## config.mk

```make
export PLATFORM = ihp-sg13g2
export DESIGN_NAME = arith_issue_queue
export DESIGN_NICKNAME = d
export VERILOG_FILES = /design/src/rtl/arith_issue_queue.sv
export SDC_FILE = /design/constraint.sdc
export NUM_CORES = 2
export LEC_CHECK = 0
export BUFFER_PORTS_ARGS = -buffer_cell sg13g2_buf_4
export CAP_MARGIN = 20
export CORE_MARGIN = 18
export CORE_UTILIZATION = 55
export DETAILED_ROUTE_END_ITERATION = 16
export PLACE_DENSITY = 0.75
export SYNTH_ARGS = -nofsm -noshare
export SYNTH_HDL_FRONTEND = slang
export SYNTH_SLANG_ARGS = --single-unit
```

## constraint.sdc

```tcl
create_clock -name clk -period 2.8 [get_ports clk]
set_clock_uncertainty 0.05 [all_clocks]
set_input_delay 0.56 -clock clk [delete_from_list [all_inputs] [get_ports clk]]
set_output_delay 0.56 -clock clk [all_outputs]
set_load 0.05 [all_outputs]
```

## src/rtl/arith_issue_queue.sv

```systemverilog
// Arithmetic reservation station: holds dispatched uops until both operands are
// captured (at dispatch or from the CDB), then issues the lowest ready entry per cycle.
module arith_issue_queue #(
  parameter int unsigned XLEN          = 32,
  parameter int unsigned ROB_SIZE      = 256,
  parameter int unsigned PHYS_REG_SIZE = 256,
  parameter int unsigned UOP_SIZE      = 16,
  parameter int unsigned RS_SIZE       = 8
) (
  input  logic                             clk,
  input  logic                             rst,
  input  logic                             flush,
  input  logic                             disp_valid,
  output logic                             disp_ready,
  input  logic [$clog2(UOP_SIZE)-1:0]      disp_uop,
  input  logic [$clog2(ROB_SIZE)-1:0]      disp_rob_entry,
  input  logic [$clog2(PHYS_REG_SIZE)-1:0] disp_dest_reg,
  input  logic [XLEN-1:0]                  disp_pc,
  input  logic [$clog2(PHYS_REG_SIZE)-1:0] disp_src1_tag,
  input  logic [$clog2(PHYS_REG_SIZE)-1:0] disp_src2_tag,
  input  logic                             disp_src1_rdy,
  input  logic                             disp_src2_rdy,
  input  logic [XLEN-1:0]                  disp_src1_val,
  input  logic [XLEN-1:0]                  disp_src2_val,
  input  logic                             cdb_valid,
  input  logic [$clog2(PHYS_REG_SIZE)-1:0] cdb_tag,
  input  logic [XLEN-1:0]                  cdb_value,
  output logic                             valid_out,
  output logic [$clog2(UOP_SIZE)-1:0]      uop,
  output logic [$clog2(ROB_SIZE)-1:0]      rob_entry,
  output logic [$clog2(PHYS_REG_SIZE)-1:0] dest_reg,
  output logic [XLEN-1:0]                  rs1,
  output logic [XLEN-1:0]                  rs2,
  output logic [XLEN-1:0]                  pc,
  output logic [$clog2(RS_SIZE):0]         occupancy
);

  localparam int unsigned UOP_W = $clog2(UOP_SIZE);
  localparam int unsigned ROB_W = $clog2(ROB_SIZE);
  localparam int unsigned REG_W = $clog2(PHYS_REG_SIZE);
  localparam int unsigned IDX_W = $clog2(RS_SIZE);
  localparam int unsigned OCC_W = IDX_W + 1;

  typedef struct packed {
    logic [UOP_W-1:0] uop;
    logic [ROB_W-1:0] rob;
    logic [REG_W-1:0] dest;
    logic [XLEN-1:0]  pc;
    logic [REG_W-1:0] s1_tag;
    logic             s1_rdy;
    logic [XLEN-1:0]  s1_val;
    logic [REG_W-1:0] s2_tag;
    logic             s2_rdy;
    logic [XLEN-1:0]  s2_val;
  } entry_t;

  typedef struct packed {
    logic [UOP_W-1:0] uop;
    logic [ROB_W-1:0] rob;
    logic [REG_W-1:0] dest;
    logic [XLEN-1:0]  rs1;
    logic [XLEN-1:0]  rs2;
    logic [XLEN-1:0]  pc;
  } issue_t;

  logic [RS_SIZE-1:0] valid_q, valid_d;
  entry_t             ent_q [RS_SIZE];
  entry_t             ent_d [RS_SIZE];
  logic [OCC_W-1:0]   occ_q, occ_d;
  logic               rdy_q, rdy_d;
  logic               out_vld_q, out_vld_d;
  issue_t             pkt_q, pkt_d;

  logic               sel_hit, free_hit, accept;
  logic [IDX_W-1:0]   sel_idx, free_idx;
  logic               byp1, byp2;
  entry_t             new_ent;

  assign accept = disp_valid && rdy_q;

  // Lowest-index ready entry and lowest-index free slot, from cycle-start state
  always_comb begin
    sel_hit  = 1'b0;
    sel_idx  = '0;
    free_hit = 1'b0;
    free_idx = '0;
    for (int i = 0; i < int'(RS_SIZE); i++) begin
      if (!sel_hit && valid_q[i] && ent_q[i].s1_rdy && ent_q[i].s2_rdy) begin
        sel_hit = 1'b1;
        sel_idx = IDX_W'(i);
      end
      if (!free_hit && !valid_q[i]) begin
        free_hit = 1'b1;
        free_idx = IDX_W'(i);
      end
    end
  end

  // Incoming entry, with operands captured from a same-cycle CDB broadcast
  always_comb begin
    byp1           = !disp_src1_rdy && cdb_valid && (disp_src1_tag == cdb_tag);
    byp2           = !disp_src2_rdy && cdb_valid && (disp_src2_tag == cdb_tag);
    new_ent        = '0;
    new_ent.uop    = disp_uop;
    new_ent.rob    = disp_rob_entry;
    new_ent.dest   = disp_dest_reg;
    new_ent.pc     = disp_pc;
    new_ent.s1_tag = disp_src1_tag;
    new_ent.s1_rdy = disp_src1_rdy || byp1;
    new_ent.s1_val = byp1 ? cdb_value : disp_src1_val;
    new_ent.s2_tag = disp_src2_tag;
    new_ent.s2_rdy = disp_src2_rdy || byp2;
    new_ent.s2_val = byp2 ? cdb_value : disp_src2_val;
  end

  always_comb begin
    valid_d   = valid_q;
    occ_d     = occ_q;
    out_vld_d = 1'b0;
    pkt_d     = pkt_q;
    for (int i = 0; i < int'(RS_SIZE); i++) begin
      ent_d[i] = ent_q[i];
      if (valid_q[i] && cdb_valid) begin
        if (!ent_q[i].s1_rdy && ent_q[i].s1_tag == cdb_tag) begin
          ent_d[i].s1_rdy = 1'b1;
          ent_d[i].s1_val = cdb_value;
        end
        if (!ent_q[i].s2_rdy && ent_q[i].s2_tag == cdb_tag) begin
          ent_d[i].s2_rdy = 1'b1;
          ent_d[i].s2_val = cdb_value;
        end
      end
    end
    if (sel_hit) begin
      valid_d[sel_idx] = 1'b0;
      out_vld_d        = 1'b1;
      pkt_d.uop        = ent_q[sel_idx].uop;
      pkt_d.rob        = ent_q[sel_idx].rob;
      pkt_d.dest       = ent_q[sel_idx].dest;
      pkt_d.rs1        = ent_q[sel_idx].s1_val;
      pkt_d.rs2        = ent_q[sel_idx].s2_val;
      pkt_d.pc         = ent_q[sel_idx].pc;
    end
    if (accept) begin
      valid_d[free_idx] = 1'b1;
      ent_d[free_idx]   = new_ent;
    end
    occ_d = occ_q + OCC_W'(accept) - OCC_W'(sel_hit);
    // Flush drops everything, including a same-cycle dispatch and issue
    if (flush) begin
      valid_d   = '0;
      occ_d     = '0;
      out_vld_d = 1'b0;
      pkt_d     = pkt_q;
    end
    rdy_d = (occ_d != OCC_W'(RS_SIZE));
  end

  always_ff @(posedge clk) begin
    if (rst) begin
      valid_q   <= '0;
      occ_q     <= '0;
      rdy_q     <= 1'b1;
      out_vld_q <= 1'b0;
      pkt_q     <= '0;
    end else begin
      valid_q   <= valid_d;
      occ_q     <= occ_d;
      rdy_q     <= rdy_d;
      out_vld_q <= out_vld_d;
      pkt_q     <= pkt_d;
    end
  end

  // Entry payload is qualified by valid_q, so it needs no reset
  always_ff @(posedge clk) begin
    for (int i = 0; i < int'(RS_SIZE); i++) begin
      ent_q[i] <= ent_d[i];
    end
  end

  assign disp_ready = rdy_q;
  assign occupancy  = occ_q;
  assign valid_out  = out_vld_q;
  assign uop        = pkt_q.uop;
  assign rob_entry  = pkt_q.rob;
  assign dest_reg   = pkt_q.dest;
  assign rs1        = pkt_q.rs1;
  assign rs2        = pkt_q.rs2;
  assign pc         = pkt_q.pc;

endmodule

```

* Word level (Yosys, flattened, before mapping) *
Memories as Yosys holds them, arrays and structs flattened. A register that Yosys moved wholly into a read port is not among the register bits.
Cells that the tools add are included.

storage, ports and cells
  memories kept = 1
  word-level logic and storage cells = 216
  memory bits (writable) = 1072
  bits of input ports = 179
  register bits after elaboration = 14

memory list
  memory  words  width  read ports  clocked after Yosys merged registers in  write ports  line  source
  ent_q   8      134    9           1                                        8            67    entry_t ent_q [RS_SIZE];

cells by class
  bitwise gates (word level) = 5
  add/sub/neg operators = 2
  multiplexer cells = 75
  $lt $le $gt $ge = 6
  reduce and logical (&&, ||, !) cells = 104
  equality and inequality tests = 19

operator list
  kind                                                                number
  bitwise mux 1072 bit                                                1
  two-way mux 1072 bit                                                1
  two-way mux 33 bit                                                  32
  demux 134 bit (select 3 bit)                                        1
  == test 8 bit                                                       18
  two-way mux 134 bit                                                 1
  two-way mux 32 bit                                                  2
  logical AND 1 bit                                                   62
  zero test 1 bit                                                     38
  two-way mux 3 bit                                                   10
  two-way mux 1 bit                                                   20
  two-way mux 8 bit                                                   2
  bitwise AND 8 bit                                                   1
  < comparator 3 x 4 -> 1 bit (second input constant)                 2
  inverter 8 bit                                                      1
  bitwise OR 8 bit                                                    1
  demux 1 bit (select 3 bit)                                          2
  greater-or-equal comparator 3 x 1 -> 1 bit (second input constant)  2
  adder 4 x 1 -> 4 bit                                                1
  greater-or-equal comparator 4 bit (second input constant)           1
  < comparator 4 x 1 -> 1 bit (second input constant)                 1
  two-way mux 2 bit                                                   2
  two-way mux 4 bit                                                   1
  inequality test 4 bit (second input constant)                       1
  6 further kinds                                                     7

* Logic depth before layout (Yosys ltp) *
An unclocked memory read counts as a cell.

  depth in word-level cells = 48
  gate-level depth with buffers = 13

* Least setup slack after synthesis *
Ideal clock, no wire load.

  path kind = in2reg
  start point = input cdb_tag[0]
  end point = memory ent_q[0][21] in the netlist's numbering
  stages = 11
  slack = 1.075 ns
  arrival = 1.555 ns
  path through = buf_8 xor2_1 nor4_2 nand3_1 buf_2 buf_8 mux2_1 buf_4 buf_8 nor2_1 nor3_1

RTL lines
  element          line  source
  start, declared  26    input logic [$clog2(PHYS_REG_SIZE)-1:0] cdb_tag,
  end, declared    67

* Worst setup path after layout *
  start point = register valid_q[3]
  end point = register rs2[18] (netlist name)

between the ends
  longest elaborated chain between the ends = 25
  elaborated cells on any way between the ends = 30

ends and longest elaborated chain
  element                           line  source
  start, declared                   66    logic [RS_SIZE-1:0] valid_q, valid_d;
  start signal, assigned            167   valid_q <= valid_d;
  logical AND 1 bit * (3 in a row)  88    if (!sel_hit && valid_q[i] && ent_q[i].s1_rdy && ent_q[i].s2_rdy) begin
  two-way mux 1 bit                 88
  zero test 1 bit                   88
  logical AND 1 bit (3 in a row)    88
  two-way mux 1 bit                 88
  zero test 1 bit                   88
  logical AND 1 bit (3 in a row)    88
  two-way mux 1 bit                 88
  zero test 1 bit                   88
  logical AND 1 bit (3 in a row)    88
  two-way mux 1 bit                 88
  zero test 1 bit                   88
  logical AND 1 bit (3 in a row)    88
  two-way mux 1 bit                 88
  AND reduction 2 bit (no line)     --

Every way passes the cells marked *; elsewhere a longest branch is shown, timed or not.
A chain may end at the register's enable or synchronous reset.

==> metrics <==
max-fanout violation count=1; initial antenna violation count=1; Sink Count=1202; clock-pin slew on the worst setup and hold paths=0.03 ns; Final Hold Fails=0; Yosys cell types=41; final setup fails=0; Final Max Slew Viols=0; layout cell share with drive strength beyond 1=16.7%; Combinational Power Share=5.2%; core area=218000 um2; CP Launch Type=flop; first-pass GRT wire length=393 mm; Routed WL=264 mm; cell area after synthesis=121000 um2; vias per inst=5.88; port buffer count=300; Post-CTS Setup Inserts=0; Max Root-Sink Buffers=4; Sw Pwr=6970 uW; largest net degree at the start of global routing=17; GRT Resource Usage Total=13.1%; Power Density=311 nW/um2; Net Sw Frac=16.2%; failing checks=fanout limit; Final HPWL DP=205 mm; setup TNS=0 ns; first-iteration detailed-routing DRC count=3016; MaxCap Viol Count=0; prevailing post-synth register cell=dfrbpq_1; initial core utilization=55.6%; worst skew pair latency=0.42 ns; Final Instance Area=138000 um2; Sequential Power Share=56.8%; Max-slew headroom=68.1%; Num CTS Buffers=200; gr ovfl total=0; area leader, netlist=dfrbpq_1; Mean Syn Cell Area=18.0 um2; Ports=301; Final Cycle Share=86.8%; Synth top area share=48.7%; dpl cells=8296; via count=50022; Mapped Cells=6731; RSZ-0062 raised after global routing=false; top cells by area, synth=dfrbpq_1, nor2_1, mux2_1, nor3_2, buf_8; root buffer cell=buf_16; pin slew with the least headroom to its limit=0.800 ns; drt drc=0; Largest Register=ent_q; Tmin final=2.43 ns; GPL Wtd Cong=0.508; CTS HTree Levels=5; n_diodes=0; die width=505 um; worst hold-check path type=reg -> reg; Layout area overhead=14.3%; run status=finished, violations left; maximum vdd drop=8.01 mV; fmax=412 MHz; Post-CTS Resized=0; site row count=123; First-pass DRT Iterations=5; Final #Nets=8677; CP Capture Type=flop; hold buffers post-CTS=0; Worst EP required=3.05 ns; Final Non-Filler Cells=8506; vias in the first global route=50795; CTS tree=built; Pleak=5.91 uW; Cell Int Power=36000 uW; placed cell areas=129000 um2; post-synthesis sequential area ratio=48.7%; Final ANT Viol Nets=0; Crit Path Class=reg -> reg; DR WL/cell=31.0 um; Clock power frac=38.0%; die area=255000 um2; Chip Height=505 um; Seq cells post-synth=1202; tap cell count=0; max FFs per register=1072; arrival time worst endpoint=2.68 ns; synth warn=1; Critical Path Fanout Max=8
==> power groups by stage <==
stage                     registers (uW)  clock network (uW)  logic, uW
final                              24400               16300       2240
after global routing               24500               17000       2460
after floorplan                    24500                   0       1640
after global placement             24600                   0       2120
after CTS                          24400               16400       2200
after detailed placement           24600                   0       2180
==> cell type report <==
type	instances	area, um2
multi-input combinational	4450	48000
timing repair buffer	1093	11300
fill	10550	79500
inverter	349	1900
tie	1202	8720
sequential	1202	58900
clock buffer	210	9530
==> metal layers <==
layer / wire (um) / up-vias / GRT usage (%) / share of wire [%]
Metal1: - / 25479 / - / -
Metal2: 136000 / 22989 / 32.1 / 51
Metal3: 114000 / 1532 / 20.6 / 43
Metal4: 13600 / 22 / 0.773 / 5.1
Metal5: 197 / - / 0.0184 / 0.075
==> layout by cell type (no fill, tap or decap), types with 143 or more instances in the layout <==
master,instances
nor3_1,219
nand2b_1,144
o21ai_1,307
tiehi,1202
dfrbpq_1,1202
nor3_2,371
buf_16,210
buf_1,623
mux2_1,495
nand2_1,200
nor2_2,145
nor2_1,1262
nor2b_1,150
buf_4,331
a21oi_1,377
nand3_1,143
inv_1,348
==> worst max-delay path: stages, from the launching register on <==
cell and delay, ns:
dfrbpq_1 0.25, nand3_1 0.16, nand2_1 0.44, o21ai_1 0.34, buf_8 0.17, buf_1 0.19
buf_4 0.17, buf_1 0.22, a22oi_1 0.14, a21oi_2 0.11, nor3_2 0.05
==> logic make-up (layout without fill, tap and decap cells) <==
kind of cell              count (synthesis)  in the layout  share of synthesized area [%]
muxes                                   495            495                           7.42
and+or+nand+nor                        2808           2808                           22.0
AOI/OAI and AO/OA                      1000           1000                           8.53
buffers and inverters                  1078           1652                           11.7
xor gates and xnor gates                147            147                           1.76
DFF                                    1202           1202                           48.7
other                                     1           1202                        0.00600
==> synthesized netlist by cell type (125+ instances only) <==
library cell and instances:
inv_1 348, a22oi_1 125, a21oi_1 377, dfrbpq_1 1202
nor2_1 1262, nand2b_1 144, buf_1 149, nand3_1 143
nor2_2 145, buf_4 133, buf_8 233, o21ai_1 307
nor3_2 371, nand2_1 200, nor2b_1 150, nor3_1 219
mux2_1 495, buf_2 165
==> path summary, 6_finish.rpt <==
| check | slack [ns] | from | end | depth (start not counted) |
|---|---|---|---|---|
| min | 0.24 | ent_q[1][54]$_DFF_P_ | ent_q[1][54]$_DFF_P_ | 2 |
| max | 0.37 | valid_q[3]$_SDFF_PP0_ | rs2[18]$_SDFFE_PP0P_ | 10 |
| max reg2reg | 0.37 | valid_q[3]$_SDFF_PP0_ | rs2[18]$_SDFFE_PP0P_ | 10 |
| min reg2reg | 0.24 | ent_q[1][54]$_DFF_P_ | ent_q[1][54]$_DFF_P_ | 2 |
==> stage by stage <==
step	worst slack, ns	power [uW]	hold WS (ns)	utilization [%]
CTS	0.479	43000	0.0757	63.5
global placement	0.330	26700	0.236	59.1
floorplan	1.07	26200	0.225	-
global route	0.245	43900	0.163	63.5
detailed placement	0.278	26800	0.239	59.1
finish	0.370	43000	0.244	63.5
No activity file was read; power rests on OpenSTA's default activity.
